$ cat src/rtl/fetch_pkg.sv
// Shared types and constants for the fetch front end.
package fetch_pkg;

  localparam int XLEN    = 32;
  localparam int INSTR_W = 32;

  localparam logic [INSTR_W-1:0] NOP_INSTR = 32'h0000_0013;

  typedef struct packed {
    logic [INSTR_W-1:0] instr;
    logic [XLEN-1:0]    pc;
  } fetch_entry_t;

  function automatic logic [XLEN-1:0] align_pc(input logic [XLEN-1:0] pc);
    return pc & {{(XLEN-2){1'b1}}, 2'b00};
  endfunction

endpackage

$ cat src/rtl/fetch_buffer.sv
// Circular instruction buffer: up to FETCH_WIDTH entries pushed per cycle,
// one popped per cycle, single-cycle flush that drops every held entry.
module fetch_buffer
  import fetch_pkg::*;
#(
  parameter int FETCH_WIDTH = 2,
  parameter int BUF_DEPTH   = 8
) (
  input  logic                               clk_i,
  input  logic                               rst_i,
  input  logic                               flush_i,
  input  logic                               push_i,
  input  logic [$clog2(FETCH_WIDTH+1)-1:0]   push_cnt_i,
  input  fetch_entry_t [FETCH_WIDTH-1:0]     push_data_i,
  input  logic                               pop_i,
  output logic                               valid_o,
  output fetch_entry_t                       head_o,
  output logic [$clog2(BUF_DEPTH):0]         count_o
);

  localparam int AW = $clog2(BUF_DEPTH);
  localparam int CW = AW + 1;
  localparam int PW = $clog2(FETCH_WIDTH + 1);

  fetch_entry_t   mem_q [BUF_DEPTH];
  logic [AW-1:0]  head_q, head_d;
  logic [AW-1:0]  tail_q, tail_d;
  logic [CW-1:0]  count_q, count_d;
  logic           do_pop_s;

  assign valid_o  = (count_q != {CW{1'b0}});
  assign do_pop_s = pop_i & valid_o;
  assign head_o   = mem_q[head_q];
  assign count_o  = count_q;

  // Pointer and occupancy next state; flush wins over push and pop.
  always_comb begin
    head_d  = head_q;
    tail_d  = tail_q;
    count_d = count_q;
    if (flush_i) begin
      head_d  = tail_q;
      count_d = {CW{1'b0}};
    end else begin
      if (push_i) begin
        tail_d  = tail_q + AW'(push_cnt_i);
        count_d = count_q + CW'(push_cnt_i);
      end else begin
        tail_d  = tail_q;
        count_d = count_q;
      end
      if (do_pop_s) begin
        head_d  = head_q + AW'(1);
        count_d = count_d - CW'(1);
      end else begin
        head_d  = head_q;
      end
    end
  end

  // Pointer and occupancy registers.
  always_ff @(posedge clk_i) begin
    if (rst_i) begin
      head_q  <= {AW{1'b0}};
      tail_q  <= {AW{1'b0}};
      count_q <= {CW{1'b0}};
    end else begin
      head_q  <= head_d;
      tail_q  <= tail_d;
      count_q <= count_d;
    end
  end

  // Entry storage; a group may wrap past the last slot.
  always_ff @(posedge clk_i) begin
    if (push_i && !flush_i && !rst_i) begin
      for (int k = 0; k < FETCH_WIDTH; k++) begin
        if (PW'(k) < push_cnt_i) begin
          mem_q[tail_q + AW'(k)] <= push_data_i[k];
        end
      end
    end
  end

endmodule

$ cat src/rtl/fetch_unit.sv
// Front-end fetch stage: PC generation, credit-based memory requests and a
// buffered valid/ready output. Optional FETCH_HALT_ON_ZERO_EN stops on 32'h0.
module fetch_unit
  import fetch_pkg::*;
#(
  parameter int              FETCH_WIDTH = 2,
  parameter int              BUF_DEPTH   = 8,
  parameter logic [XLEN-1:0] RESET_PC    = 32'h0000_0000
) (
  input  logic                           clk,
  input  logic                           rst,
  output logic                           imem_req,
  output logic [XLEN-1:0]                imem_addr,
  input  logic [INSTR_W*FETCH_WIDTH-1:0] imem_rdata,
  input  logic                           redirect_valid,
  input  logic [XLEN-1:0]                redirect_pc,
  output logic                           out_valid,
  input  logic                           out_ready,
  output logic [INSTR_W-1:0]             out_instr,
  output logic [XLEN-1:0]                out_pc,
  output logic                           stop_out
);

  localparam int              CW          = $clog2(BUF_DEPTH) + 1;
  localparam int              PW          = $clog2(FETCH_WIDTH + 1);
  localparam logic [XLEN-1:0] GROUP_BYTES = XLEN'(4 * FETCH_WIDTH);

  logic [XLEN-1:0]              pc_q, pc_d;
  logic [XLEN-1:0]              req_pc_q, req_pc_d;
  logic                         inflight_q, inflight_d;
  logic                         halted_q, halted_d;
  logic [31:0]                  need_s;
  logic                         credit_s;
  logic [CW-1:0]                count_s;
  logic                         buf_valid_s;
  fetch_entry_t                 head_s;
  logic                         push_s;
  logic [PW-1:0]                push_cnt_s;
  fetch_entry_t [FETCH_WIDTH-1:0] push_data_s;

  // Room must remain for the group already in flight plus the new one.
  assign need_s   = 32'(count_s) + (inflight_q ? 32'(FETCH_WIDTH) : 32'd0) + 32'(FETCH_WIDTH);
  assign credit_s = (need_s <= 32'(BUF_DEPTH));
  assign imem_req  = ~rst & ~halted_q & ~redirect_valid & credit_s;
  assign imem_addr = pc_q;

  assign push_s = inflight_q & ~redirect_valid & ~halted_q;

  // Split the returned group into buffer entries tagged with their PCs.
  always_comb begin
    for (int k = 0; k < FETCH_WIDTH; k++) begin
      push_data_s[k].instr = imem_rdata[INSTR_W*k +: INSTR_W];
      push_data_s[k].pc    = req_pc_q + XLEN'(4 * k);
    end
  end

`ifdef FETCH_HALT_ON_ZERO_EN
  logic zero_hit_s;
  logic stop_q;

  // Truncate the group at its first all-zero word.
  always_comb begin
    push_cnt_s = PW'(FETCH_WIDTH);
    zero_hit_s = 1'b0;
    for (int k = FETCH_WIDTH - 1; k >= 0; k--) begin
      if (imem_rdata[INSTR_W*k +: INSTR_W] == 32'h0000_0000) begin
        push_cnt_s = PW'(k);
        zero_hit_s = 1'b1;
      end else begin
        zero_hit_s = zero_hit_s;
      end
    end
  end

  assign stop_out = stop_q | (halted_q & ~buf_valid_s);

  // Sticky program-end flag.
  always_ff @(posedge clk) begin
    if (rst) begin
      stop_q <= 1'b0;
    end else begin
      stop_q <= stop_out;
    end
  end
`else
  assign push_cnt_s = PW'(FETCH_WIDTH);
  assign stop_out   = 1'b0;
`endif

  // PC, in-flight tracking and halt next state; redirect has top priority.
  always_comb begin
    pc_d       = pc_q;
    req_pc_d   = req_pc_q;
    inflight_d = imem_req;
    halted_d   = halted_q;
    if (redirect_valid) begin
      pc_d     = align_pc(redirect_pc);
      halted_d = halted_q & stop_out;
    end else begin
      if (imem_req) begin
        pc_d     = pc_q + GROUP_BYTES;
        req_pc_d = pc_q;
      end else begin
        pc_d     = pc_q;
        req_pc_d = req_pc_q;
      end
`ifdef FETCH_HALT_ON_ZERO_EN
      if (push_s && zero_hit_s) begin
        halted_d = 1'b1;
      end else begin
        halted_d = halted_q;
      end
`endif
    end
  end

  // Control registers.
  always_ff @(posedge clk) begin
    if (rst) begin
      pc_q       <= RESET_PC;
      req_pc_q   <= RESET_PC;
      inflight_q <= 1'b0;
      halted_q   <= 1'b0;
    end else begin
      pc_q       <= pc_d;
      req_pc_q   <= req_pc_d;
      inflight_q <= inflight_d;
      halted_q   <= halted_d;
    end
  end

  fetch_buffer #(
    .FETCH_WIDTH (FETCH_WIDTH),
    .BUF_DEPTH   (BUF_DEPTH)
  ) u_buf (
    .clk_i       (clk),
    .rst_i       (rst),
    .flush_i     (redirect_valid),
    .push_i      (push_s),
    .push_cnt_i  (push_cnt_s),
    .push_data_i (push_data_s),
    .pop_i       (out_ready),
    .valid_o     (buf_valid_s),
    .head_o      (head_s),
    .count_o     (count_s)
  );

  assign out_valid = buf_valid_s;
  assign out_instr = buf_valid_s ? head_s.instr : {INSTR_W{1'b0}};
  assign out_pc    = buf_valid_s ? head_s.pc    : {XLEN{1'b0}};

endmodule

$ cat config.mk
export PLATFORM = ihp-sg13g2
export DESIGN_NAME = fetch_unit
export DESIGN_NICKNAME = d
export VERILOG_FILES = /design/src/rtl/fetch_pkg.sv /design/src/rtl/fetch_buffer.sv /design/src/rtl/fetch_unit.sv
export SDC_FILE = /design/constraint.sdc
export NUM_CORES = 1
export LEC_CHECK = 0
export BUFFER_PORTS_ARGS = -buffer_cell sg13g2_buf_2
export CELL_PAD_IN_SITES_DETAIL_PLACEMENT = 1
export CELL_PAD_IN_SITES_GLOBAL_PLACEMENT = 1
export CORE_UTILIZATION = 45
export CTS_CLUSTER_SIZE = 5
export DETAILED_ROUTE_END_ITERATION = 8
export PLACE_DENSITY = 0.73
export RECOVER_POWER = 50
export SLEW_MARGIN = 25
export SYNTH_ARGS = -nofsm -noshare
export SYNTH_HDL_FRONTEND = slang
export SYNTH_SLANG_ARGS = --single-unit
$ cat constraint.sdc
create_clock -name clk -period 1.55 [get_ports clk]
set_input_delay 0.465 -clock clk [delete_from_list [all_inputs] [get_ports clk]]
set_output_delay 0.465 -clock clk [all_outputs]
set_load 0.02 [all_outputs]
==> metrics, run 1 <==
final total power=roughly 47 mW; WHS Path Cells=3; Synth top area share=56.2%; Die X-Extent=367 microns; number of core rows=87; Worst path most repeated cell=buf_2; fraction of layout cells with a size suffix above 1=20.8%; Area growth syn-to-layout=37.0%; RSZ-0062 raised after global routing=true; total routed wirelength=a little over 100 mm; H-tree depth=5; clock skew=roughly 0.016 ns; die area=135000 sq um; Final Hold Vio Count=0; Worst Hold Launch=redirect_pc[13]; Storage cell area=around 28000 sq um; post-route setup slack=-0.325 ns; worst stage delay on the critical path=roughly 0.28 ns; max-cap violation count=0; nets=3315; Die Ht=367 microns; CP Cell Sequence=buf_8, buf_2, mux4_1, nand2b_1, a21oi_1, buf_2; Final Slew Violations=0; class of the most critical setup path=reg2out; CTS Buf Count=163; GRT Overall Usage=under 10%; reg-to-reg critical path endpoint=imem_addr[7]; TritonCTS sink count=roughly 570; Top delay family on crit path=buffers and inverters; Max clock buf depth=4; worst path required time=1.08 ns; synth top area cells=dfrbpq_1 (56%), mux2_1 (14%), mux4_1 (9.5%); DP Worst Slack=-0.182 ns; period utilization=121%; worst skew pair latency=0.40 ns; setup TNS=-21.76 ns; status=finished with violations; detailed router's first-iteration violation count=707; max-fanout violation count=1; Port-buffer cells=191; Pre-antenna DRT Iters=4; synthesized instance count=2130; worst path bufs/invs=3; fillers=about 6100; Lkg Pwr=2900 nW; GPL Wtd Cong=0.515; WL/cell=31.8 microns; Yosys top cell by area=dfrbpq_1; Reg-to-Reg Start=u_buf.count_o[1]; power per cell area=696 nW/um^2; Fmax achieved=~530 MHz; failing checks=fanout limit, setup timing; Synth Register Bits=569; first-pass GRT wire length=approximately 160 mm; Worst-path clk slew=roughly 0.020 ns; CP max FO=8; R2R setup slack=-0.10 ns; CTS tree=built; CTS Root Buffer Type=buf_16; # IOs=199; Hold Path Class=in2reg; CP Data Arrival Time=1.41 ns; Worst Hold Endpoint=imem_addr[13]; Synth top cells by count=dfrbpq_1 (569), mux2_1 (388), a21oi_1 (236); Worst Setup Start Kind=flop; Synth Flop Type=dfrbpq_1; Routed Antenna Nets=0; Syn Area/Cell=23.3 sq um; Post-Syn Area=roughly 50000 sq um; Max VDD drop=around 11 mV; multi-input logic area=19400 sq um; total grt overflow=0; # diodes=0; initial antenna violation count=0; fin crit period=1.88 ns; top-count cell post-synth=dfrbpq_1; sequential area share after synthesis=56.2%; number of remaining DRC errors=0; Final Setup Violations=184; Placeable Area=109000 sq um; routed vias/inst=5.79; Distinct cells, synth=40; Vias=18700; vias in the first global route=between 20000 and 25000; tap cells=0; Crit. End Element=output pin; initial core utilization=~45%; cells on worst reg2reg path=14; Syn. warnings=1; worst slew pin tran=approximately 0.29 ns; max_slew headroom=88.6%; slowest stage cell, crit path=mux4_1; DP HPWL=around 72 mm; largest net degree at the start of global routing=17
==> cell families after synthesis <==
family | synth area share [%]
buffers and inverters | 5.48
flip-flops | 56.2
multiplexers | 23.7
AO/OA/AOI/OAI | 5.25
other | 0.0293
AND/OR/NAND/NOR | 8.22
XOR/XNOR | 1.08
==> where the power goes <==
part	internal, mW	switching (mW)
combinational	1.38	1.22
clock	16.6	6.05
sequential	21.6	0.475
total	39.5	7.74
==> layout by cell type, fill, tap and decap left out, types with 21 or more instances in the layout <==
cell type and n:
xor2_1 24, buf_8 149, nand2b_1 75, buf_2 187, nor2_1 139, a21oi_2 49
mux2_1 388, nand2_1 113, nand2_2 31, dfrbpq_1 563, nand4_1 21, buf_4 31
buf_16 208, buf_1 175, nand3_1 25, mux4_1 124, a21oi_1 189, a22oi_1 23
tiehi 569
==> worst register-to-register path: cells and delay by family, from the launching register on <==
family | cells | stage delay [ns]
AOI/OAI and AO/OA | 3 | 0.28
buffers and inverters | 9 | 0.78
and+or+nand+nor | 2 | 0.29
DFF | 1 | 0.19
==> per-layer routing <==
layer	vias up	wire length, microns	GRT usage [%]
Metal1	9766	-	-
Metal2	8764	58500	24.8
Metal3	150	43200	15.4
Metal4	2	917	0.0719
Metal5	-	54	0
==> what timing repair did <==
action,CTS,global route
hold buffers,0,0
setup endpoints to repair,67,268
setup buffers,29,32
gates resized for setup,130,94
pin swaps,25,37
==> stage by stage <==
| step | hold slack, ns | std cells | utilization, % | cell area (sq um) |
|---|---|---|---|---|
| 2_1_floorplan | 0.281 | 2702 | - | 53800 |
| 3_3_place_gp | 0.291 | 3001 | 53.1 | 57900 |
| 3_5_place_dp | 0.297 | 3001 | 53.1 | 57900 |
| 4_1_cts | 0.201 | 3208 | 61.6 | 67200 |
| 5_1_grt | 0.160 | 3228 | 62.3 | 67900 |
| 6_report | 0.250 | 3228 | 62.3 | 67900 |
==> area by class of cell <==
type,count,area share (%)
Timing Repair Buffer,573,12.3
Tie cell,574,6.13
Clock buffer,177,11.8
Inverter,20,0.198
Multi-Input combinational cell,1314,28.5
Clock inverter,1,0.00801
Sequential cell,569,41.1
==> sequential cells by signal, indices dropped and copies added (netlist names), named ones only <==
signal         flops
u_buf.count_o      4
inflight_q         1
u_buf.head_q       3
u_buf.mem_q      496
imem_addr         30
req_pc_q          30
u_buf.tail_q       2
==> worst max-delay path by stage <==
stage | from | endpoint | slack (ns) | cells after the start
floorplan | flop | out_instr[0] | 0.004 | 6
global placement | redirect_valid | u_buf.mem_q[0][41] | -0.12 | 8
detailed placement | redirect_valid | u_buf.mem_q[1][35] | -0.18 | 8
CTS | flop | out_instr[19] | -0.39 | 7
global route | flop | out_instr[24] | -0.48 | 7
finish | flop | out_pc[12] | -0.33 | 6
Note: power is estimated with default switching activity, not from simulation.
==> inputs of run 2 (changes only) <==
--- a/config.mk
+++ b/config.mk
@@ -5,14 +5,16 @@
 export SDC_FILE = /design/constraint.sdc
 export NUM_CORES = 1
 export LEC_CHECK = 0
-export BUFFER_PORTS_ARGS = -buffer_cell sg13g2_buf_2
+export ABC_AREA = 1
 export CELL_PAD_IN_SITES_DETAIL_PLACEMENT = 1
 export CELL_PAD_IN_SITES_GLOBAL_PLACEMENT = 1
 export CORE_UTILIZATION = 45
 export CTS_CLUSTER_SIZE = 5
 export DETAILED_ROUTE_END_ITERATION = 8
-export PLACE_DENSITY = 0.73
+export DONT_BUFFER_PORTS = 1
+export PLACE_DENSITY = 0.75
 export RECOVER_POWER = 50
+export SETUP_SLACK_MARGIN = 0.05
 export SLEW_MARGIN = 25
 export SYNTH_ARGS = -nofsm -noshare
 export SYNTH_HDL_FRONTEND = slang
==> run 2 against run 1 <==
Against the previous run: utilization grew 2.2 points; clock skew is essentially flat; sequential cell count unchanged; critical path type is now reg2reg; largest cell class unchanged; highest routed layer unchanged; worst hold slack worse by 0.12 ns; the run still ends with fanout limit, setup timing unresolved; largest power group unchanged; final cell count is 31% higher.
==> metrics, run 2 <==
Yosys top cell by area=dfrbpq_1; CP Data Arrival Time=2.75 ns; combinational power share=7.6%; XOR/XNOR share of the synthesized area=less than 1%; CP max FO=5; failing checks=fanout limit, setup timing; CTS Root Buffer Type=buf_16; fillers=slightly below 7000; wire length on Metal3=between 40 and 50 mm; # IOs=199; post-route setup slack=-0.931 ns; number of core rows=87; Port-buffer cells=0; Sw Share=18.4%; Reg-to-Reg Start=req_pc_q[4]; final total power=a little under 50 mW; first-pass GRT wire length=200 mm; number of remaining DRC errors=0; die area=around 130000 sq um; tap cells=0; Synth top cells by count=dfrbpq_1 (569), o21ai_1 (524), a21oi_1 (522); Seq pwr share=45.7%; Final Util=between 60% and 70%; class of the most critical setup path=reg2reg; synthesized instance count=3110; Final Setup Violations=201; Die X-Extent=366 microns; period utilization=160%; max-fanout violation count=1; Synth Flop Type=dfrbpq_1; Worst path most repeated cell=nor3_2; vias in the first global route=26700; initial core utilization=45.4%; fraction of layout cells with a size suffix above 1=between 10% and 20%; P_int=39.9 mW; Routed Antenna Nets=0; Worst Hold Launch=rst; fin crit period=2.48 ns; Final Hold Vio Count=0; nets=approximately 4300; Worst Setup Start Kind=flop; clock skew=0.0164 ns; # diodes=0; Max VDD drop=about 16 mV; CTS tree=built; Max clock buf depth=4; Syn Area/Cell=15.9 sq um; worst path bufs/invs=5; Final Slew Violations=0; Die Ht=approximately 370 microns; max_slew headroom=87.0%; top-count cell post-synth=dfrbpq_1; WL/cell=~32 microns; Post-Syn Area=roughly 49000 sq um; sequential area share after synthesis=a little under three fifths; max FFs per register=496; mux cell area share after synthesis=2.35%; RSZ-0062 raised after global routing=true; Hold Path Class=in2reg; Top reg by flops=u_buf.mem_q; slowest stage cell, crit path=dfrbpq_1; Crit. End Element=flop; worst skew pair latency=about 0.40 ns; Synth top area share=a little under three fifths; Vias=approximately 26000; Setup crit start=req_pc_q[4]; Clk pwr share=a little under half; Lkg Pwr=approximately 2600 nW; TritonCTS sink count=approximately 570; Syn. warnings=1; power per cell area=698 nW/um^2; Top delay family on crit path=simple AND/OR/NAND/NOR gates; status=finished with violations; Distinct cells, synth=32; CTS Buf Count=163; R2R setup slack=-0.93 ns; most frequent cells in the layout=tiehi (569), dfrbpq_1 (564), o21ai_1 (524); H-tree depth=5; Post-CTS Hold Buffers=0; Placeable Area=109000 sq um; Synth Register Bits=569; initial antenna violation count=0; Metal2 wire length=78.2 mm; max-cap violation count=0; total grt overflow=0; worst stage delay on the critical path=roughly 0.19 ns; Sw Pwr=~9.0 mW; DP HPWL=87.4 mm; GPL Wtd Cong=0.491; largest net degree at the start of global routing=37; worst slew pin tran=0.326 ns; Metal4 wire length=6.89 mm; routed vias/inst=between 6 and 7; total routed wirelength=135 mm; compound-gate portion of the synthesized area=a little over a fifth; Fmax achieved=403 MHz; Simple-Gate Fraction of Synth Area=about 12%; GRT Overall Usage=between 10 and 15%; CP Cell Sequence=nand3_1, buf_2, nor3_2, nand4_1, buf_2, nor3_2, nand4_1, nor3_2, nand4_1, buf_2, nor3_2, nand4_1, buf_2, nor3_2, nand3_1, buf_4, nand2_2, nand3_1, nand2_1; detailed router's first-iteration violation count=1566; synth top area cells=dfrbpq_1 (56%), o21ai_1 (9.6%), a21oi_1 (9.6%); largest family of logic cells by synthesized area=compound AO/OA/AOI/OAI gates; worst path required time=1.82 ns; Worst-path clk slew=0.02 ns; Area growth syn-to-layout=41.9%; Pre-antenna DRT Iters=5; commonest non-fill, non-tap cell in the layout=tiehi
-- run 2: cell types whose count changed after synthesis, sizes merged, moves of 50 or more --
cell | before | now
nand2 | 144 | 290
a21oi | 238 | 522
a22oi | 23 | 90
mux4 | 124 | 0
nor2 | 141 | 343
buf | 225 | 275
o21ai | 17 | 524
inv | 20 | 265
mux2 | 388 | 64
-- run 2: worst register-to-register path: cells and delay by family (launching register included) --
kind	cells	stage delay, ns
buffers and inverters	5	0.56
flip-flops	1	0.19
AND/OR/NAND/NOR	14	1.63
-- run 2: path summary, 6_finish.rpt --
path / endpoint / depth (start not counted)
setup reg to reg: u_buf.mem_q[7][31] / 19
setup / recovery: u_buf.mem_q[7][31] / 19
hold / removal: imem_addr[4] / 1
hold reg to reg: u_buf.mem_q[0][19] / 2
-- run 2: logic make-up (layout without fill, tap and decap cells) --
family,after synthesis,count (layout)
AO/OA/AOI/OAI,1146,1146
AND/OR/NAND/NOR,770,770
flip-flops,569,569
buffers and inverters,540,1085
multiplexers,64,64
XOR/XNOR,19,19
other,2,574
-- run 2: repair_timing --
action,in CTS,in global routing
pin swaps,125,151
endpoints found under the hold margin,0,0
setup endpoints to repair,149,228
resized for setup,265,174
setup buffers,110,60
-- run 2: power groups by stage --
stage / sequential (mW) / clock (mW) / combinational [mW]
CTS: 22.4 / 22.8 / 3.39
finish: 22.4 / 22.8 / 3.71
global placement: 22.4 / 0 / 2.84
global route: 22.5 / 23.6 / 4.09
floorplan: 22.3 / 0 / 2.06
detailed placement: 22.5 / 0 / 2.99
-- run 2: stage by stage --
step           area (sq um)  setup slack (ns)  cells  hold WS (ns)  setup TNS, ns
2_1_floorplan         54000            -0.808   3682         0.266         -35.34
4_1_cts               69300            -0.852   4233        0.0669         -78.14
6_report              70100            -0.931   4227         0.127         -77.22
3_5_place_dp          58100            -0.839   3956         0.280         -55.44
3_3_place_gp          58100            -0.742   3952         0.275         -40.60
5_1_grt               70100             -1.16   4227        0.0678        -134.44
-- run 2: routing by layer --
layer,part of all wire (%),track usage [%]
Metal2,58,34.2
Metal3,37,16.9
Metal4,5.1,1.08
Metal5,0.0059,0
-- run 2: layout make-up --
type                    instances  area (sq um)  area share, %
flip-flops and latches        569         27900           39.8
tie cells                     574          4170           5.94
clock buffers                 178          8040           11.5
inverters                     265          1480           2.11
clock inverters                 1          5.44        0.00776
repair buffers                641          9460           13.5
multi-input cells            1999         19100           27.2
==> inputs of run 3 (changes only) <==
--- a/config.mk
+++ b/config.mk
@@ -8,13 +8,13 @@
 export ABC_AREA = 1
 export CELL_PAD_IN_SITES_DETAIL_PLACEMENT = 1
 export CELL_PAD_IN_SITES_GLOBAL_PLACEMENT = 1
+export CORE_ASPECT_RATIO = 1.25
 export CORE_UTILIZATION = 45
 export CTS_CLUSTER_SIZE = 5
 export DETAILED_ROUTE_END_ITERATION = 8
 export DONT_BUFFER_PORTS = 1
-export PLACE_DENSITY = 0.75
+export PLACE_DENSITY_LB_ADDON = 0.1
 export RECOVER_POWER = 50
-export SETUP_SLACK_MARGIN = 0.05
 export SLEW_MARGIN = 25
 export SYNTH_ARGS = -nofsm -noshare
 export SYNTH_HDL_FRONTEND = slang
==> run 3 against run 2 <==
Against the previous run: critical path type unchanged; first-iteration DRC count shrank 13%; via count shrank 2.2%; die area grew 0.11%; critical path depth grew 1; routed wire length shrank 3.2%; global-route usage shrank 0.42 points; utilization grew 0.66 points; the run still ends with fanout limit, setup timing unresolved; maximum frequency shrank 7.0%; total power is essentially flat.
==> metrics, run 3 (synthesis results as in run 2) <==
status=finished with violations; failing checks=fanout limit, setup timing; clock skew=0.0319 ns; Pre-antenna DRT Iters=5; setup TNS=-77.96 ns; GRT Overall Usage=12.2%; WL/cell=30.7 microns; CP Data Arrival Time=between 2 and 3 ns; Vias=25200; post-route setup slack=-1.12 ns; # IOs=199; RSZ-0062 raised after global routing=true; most frequent cells in the layout=tiehi (569), dfrbpq_1 (563), o21ai_1 (524); max FFs per register=496; fillers=6611; Port-buffer cells=0; Worst-path clk slew=about 0.020 ns; CTS Root Buffer Type=buf_16; fraction of layout cells with a size suffix above 1=17.5%; class of the most critical setup path=reg2reg; Final Hold Vio Count=0; Clk pwr share=46.6%; Final Setup Violations=166; TritonCTS sink count=569; fin crit period=2.67 ns; GPL Wtd Cong=0.514; Placeable Area=roughly 110000 sq um; Crit. End Element=flop; total routed wirelength=131 mm; Metal4 wire length=4.68 mm; max-cap violation count=0; final total power=48.9 mW; Final Util=65.1%; number of remaining DRC errors=0; Seq pwr share=45.8%; worst path required time=1.84 ns; nets=4342; Sw Pwr=8.91 mW; DP HPWL=88.9 mm; commonest non-fill, non-tap cell in the layout=tiehi; Die X-Extent=331 microns; CTS Buf Count=163; Area growth syn-to-layout=43.1%; Hold Path Class=in2reg; die area=134000 sq um; Top reg by flops=u_buf.mem_q; combinational power share=7.6%; # diodes=0; Max VDD drop=16.0 mV; Worst Setup Start Kind=flop; Metal2 wire length=76.9 mm; tap cells=0; worst skew pair latency=about 0.41 ns; Sw Share=18.2%; Final Slew Violations=0; largest net degree at the start of global routing=37; routed vias/inst=5.91; initial core utilization=45.5%; power per cell area=691 nW/um^2; max-fanout violation count=1; number of core rows=between 90 and 100; Routed Antenna Nets=0; first-pass GRT wire length=between 150 and 200 mm; total grt overflow=0; P_int=40.0 mW; CP max FO=5; detailed router's first-iteration violation count=about 1400; initial antenna violation count=0; period utilization=172%; Post-CTS Hold Buffers=0; Fmax achieved=~370 MHz; Die Ht=406 microns; worst slew pin tran=0.422 ns; H-tree depth=5; vias in the first global route=26100; max_slew headroom=83.2%; Max clock buf depth=4; Lkg Pwr=2550 nW; CTS tree=built; wire length on Metal3=49.0 mm
==> run 3: changes by cell type in the layout (fill, tap and decap cells not counted), sizes merged <==
cell	delta
buf	+30
==> run 3: cell type report <==
cell class / count / area [sq um] / area share, %
repair buffers: 670 / 10100 / 14.3
flip-flops and latches: 569 / 27900 / 39.4
clock inverters: 1 / 5.44 / 0.00770
multi-input cells: 1999 / 19000 / 26.9
clock buffers: 179 / 8040 / 11.4
tie cells: 574 / 4170 / 5.89
inverters: 265 / 1490 / 2.10
==> run 3: timing repair <==
item	in CTS	in global routing
setup endpoints to repair	189	256
pin swaps	166	156
setup buffers	161	76
gates cloned	0	0
gates resized for setup	327	166
==> run 3: worst max-delay path: stages, from the launching register on <==
cell and delay (ns):
dfrbpq_1 0.18, nand3_1 0.18, nor3_2 0.14, nand4_1 0.13
buf_2 0.11, nor3_2 0.11, nand4_1 0.16, nor3_2 0.14
buf_8 0.11, nand4_1 0.15, buf_2 0.14, nor3_2 0.10
nand4_1 0.10, buf_2 0.11, nor3_2 0.11, buf_8 0.12
nand3_1 0.13, buf_2 0.12, nand2_2 0.07, buf_1 0.10
a21oi_2 0.05
==> run 3: power groups by stage <==
stage / sequential (mW) / combinational (mW) / clock [mW]
floorplan: 22.3 / 2.07 / 0
global route: 22.5 / 4.09 / 23.5
finish: 22.4 / 3.70 / 22.8
detailed placement: 22.5 / 3.02 / 0
global placement: 22.4 / 2.88 / 0
CTS: 22.4 / 3.48 / 22.8
==> run 3: routing by layer <==
layer	up-vias	track usage, %	share of wire, %
Metal1	12600	-	-
Metal2	12000	33.3	59
Metal3	559	16.7	37
Metal4	0	0.491	3.6
Metal5	-	0	0
==> run 3: final timing paths <==
| kind | startpoint | cells after the start | endpoint | slack [ns] |
|---|---|---|---|---|
| worst min register to register | u_buf.mem_q[5][54] | 2 | u_buf.mem_q[5][54] | 0.29 |
| worst max-delay path | req_pc_q[2] | 20 | u_buf.mem_q[3][29] | -1.12 |
| worst max register to register | req_pc_q[2] | 20 | u_buf.mem_q[3][29] | -1.12 |
| worst min-delay path | rst | 1 | imem_addr[4] | 0.12 |
==> run 3: through the flow <==
stage	worst slack, ns	hold WS (ns)	area [sq um]	std cells
global placement	-0.823	0.275	57900	3949
detailed placement	-0.949	0.280	58000	3959
global route	-1.33	0.0205	70700	4257
finish	-1.12	0.124	70700	4257
CTS	-0.878	0.0798	70100	4267
floorplan	-0.808	0.266	54100	3682
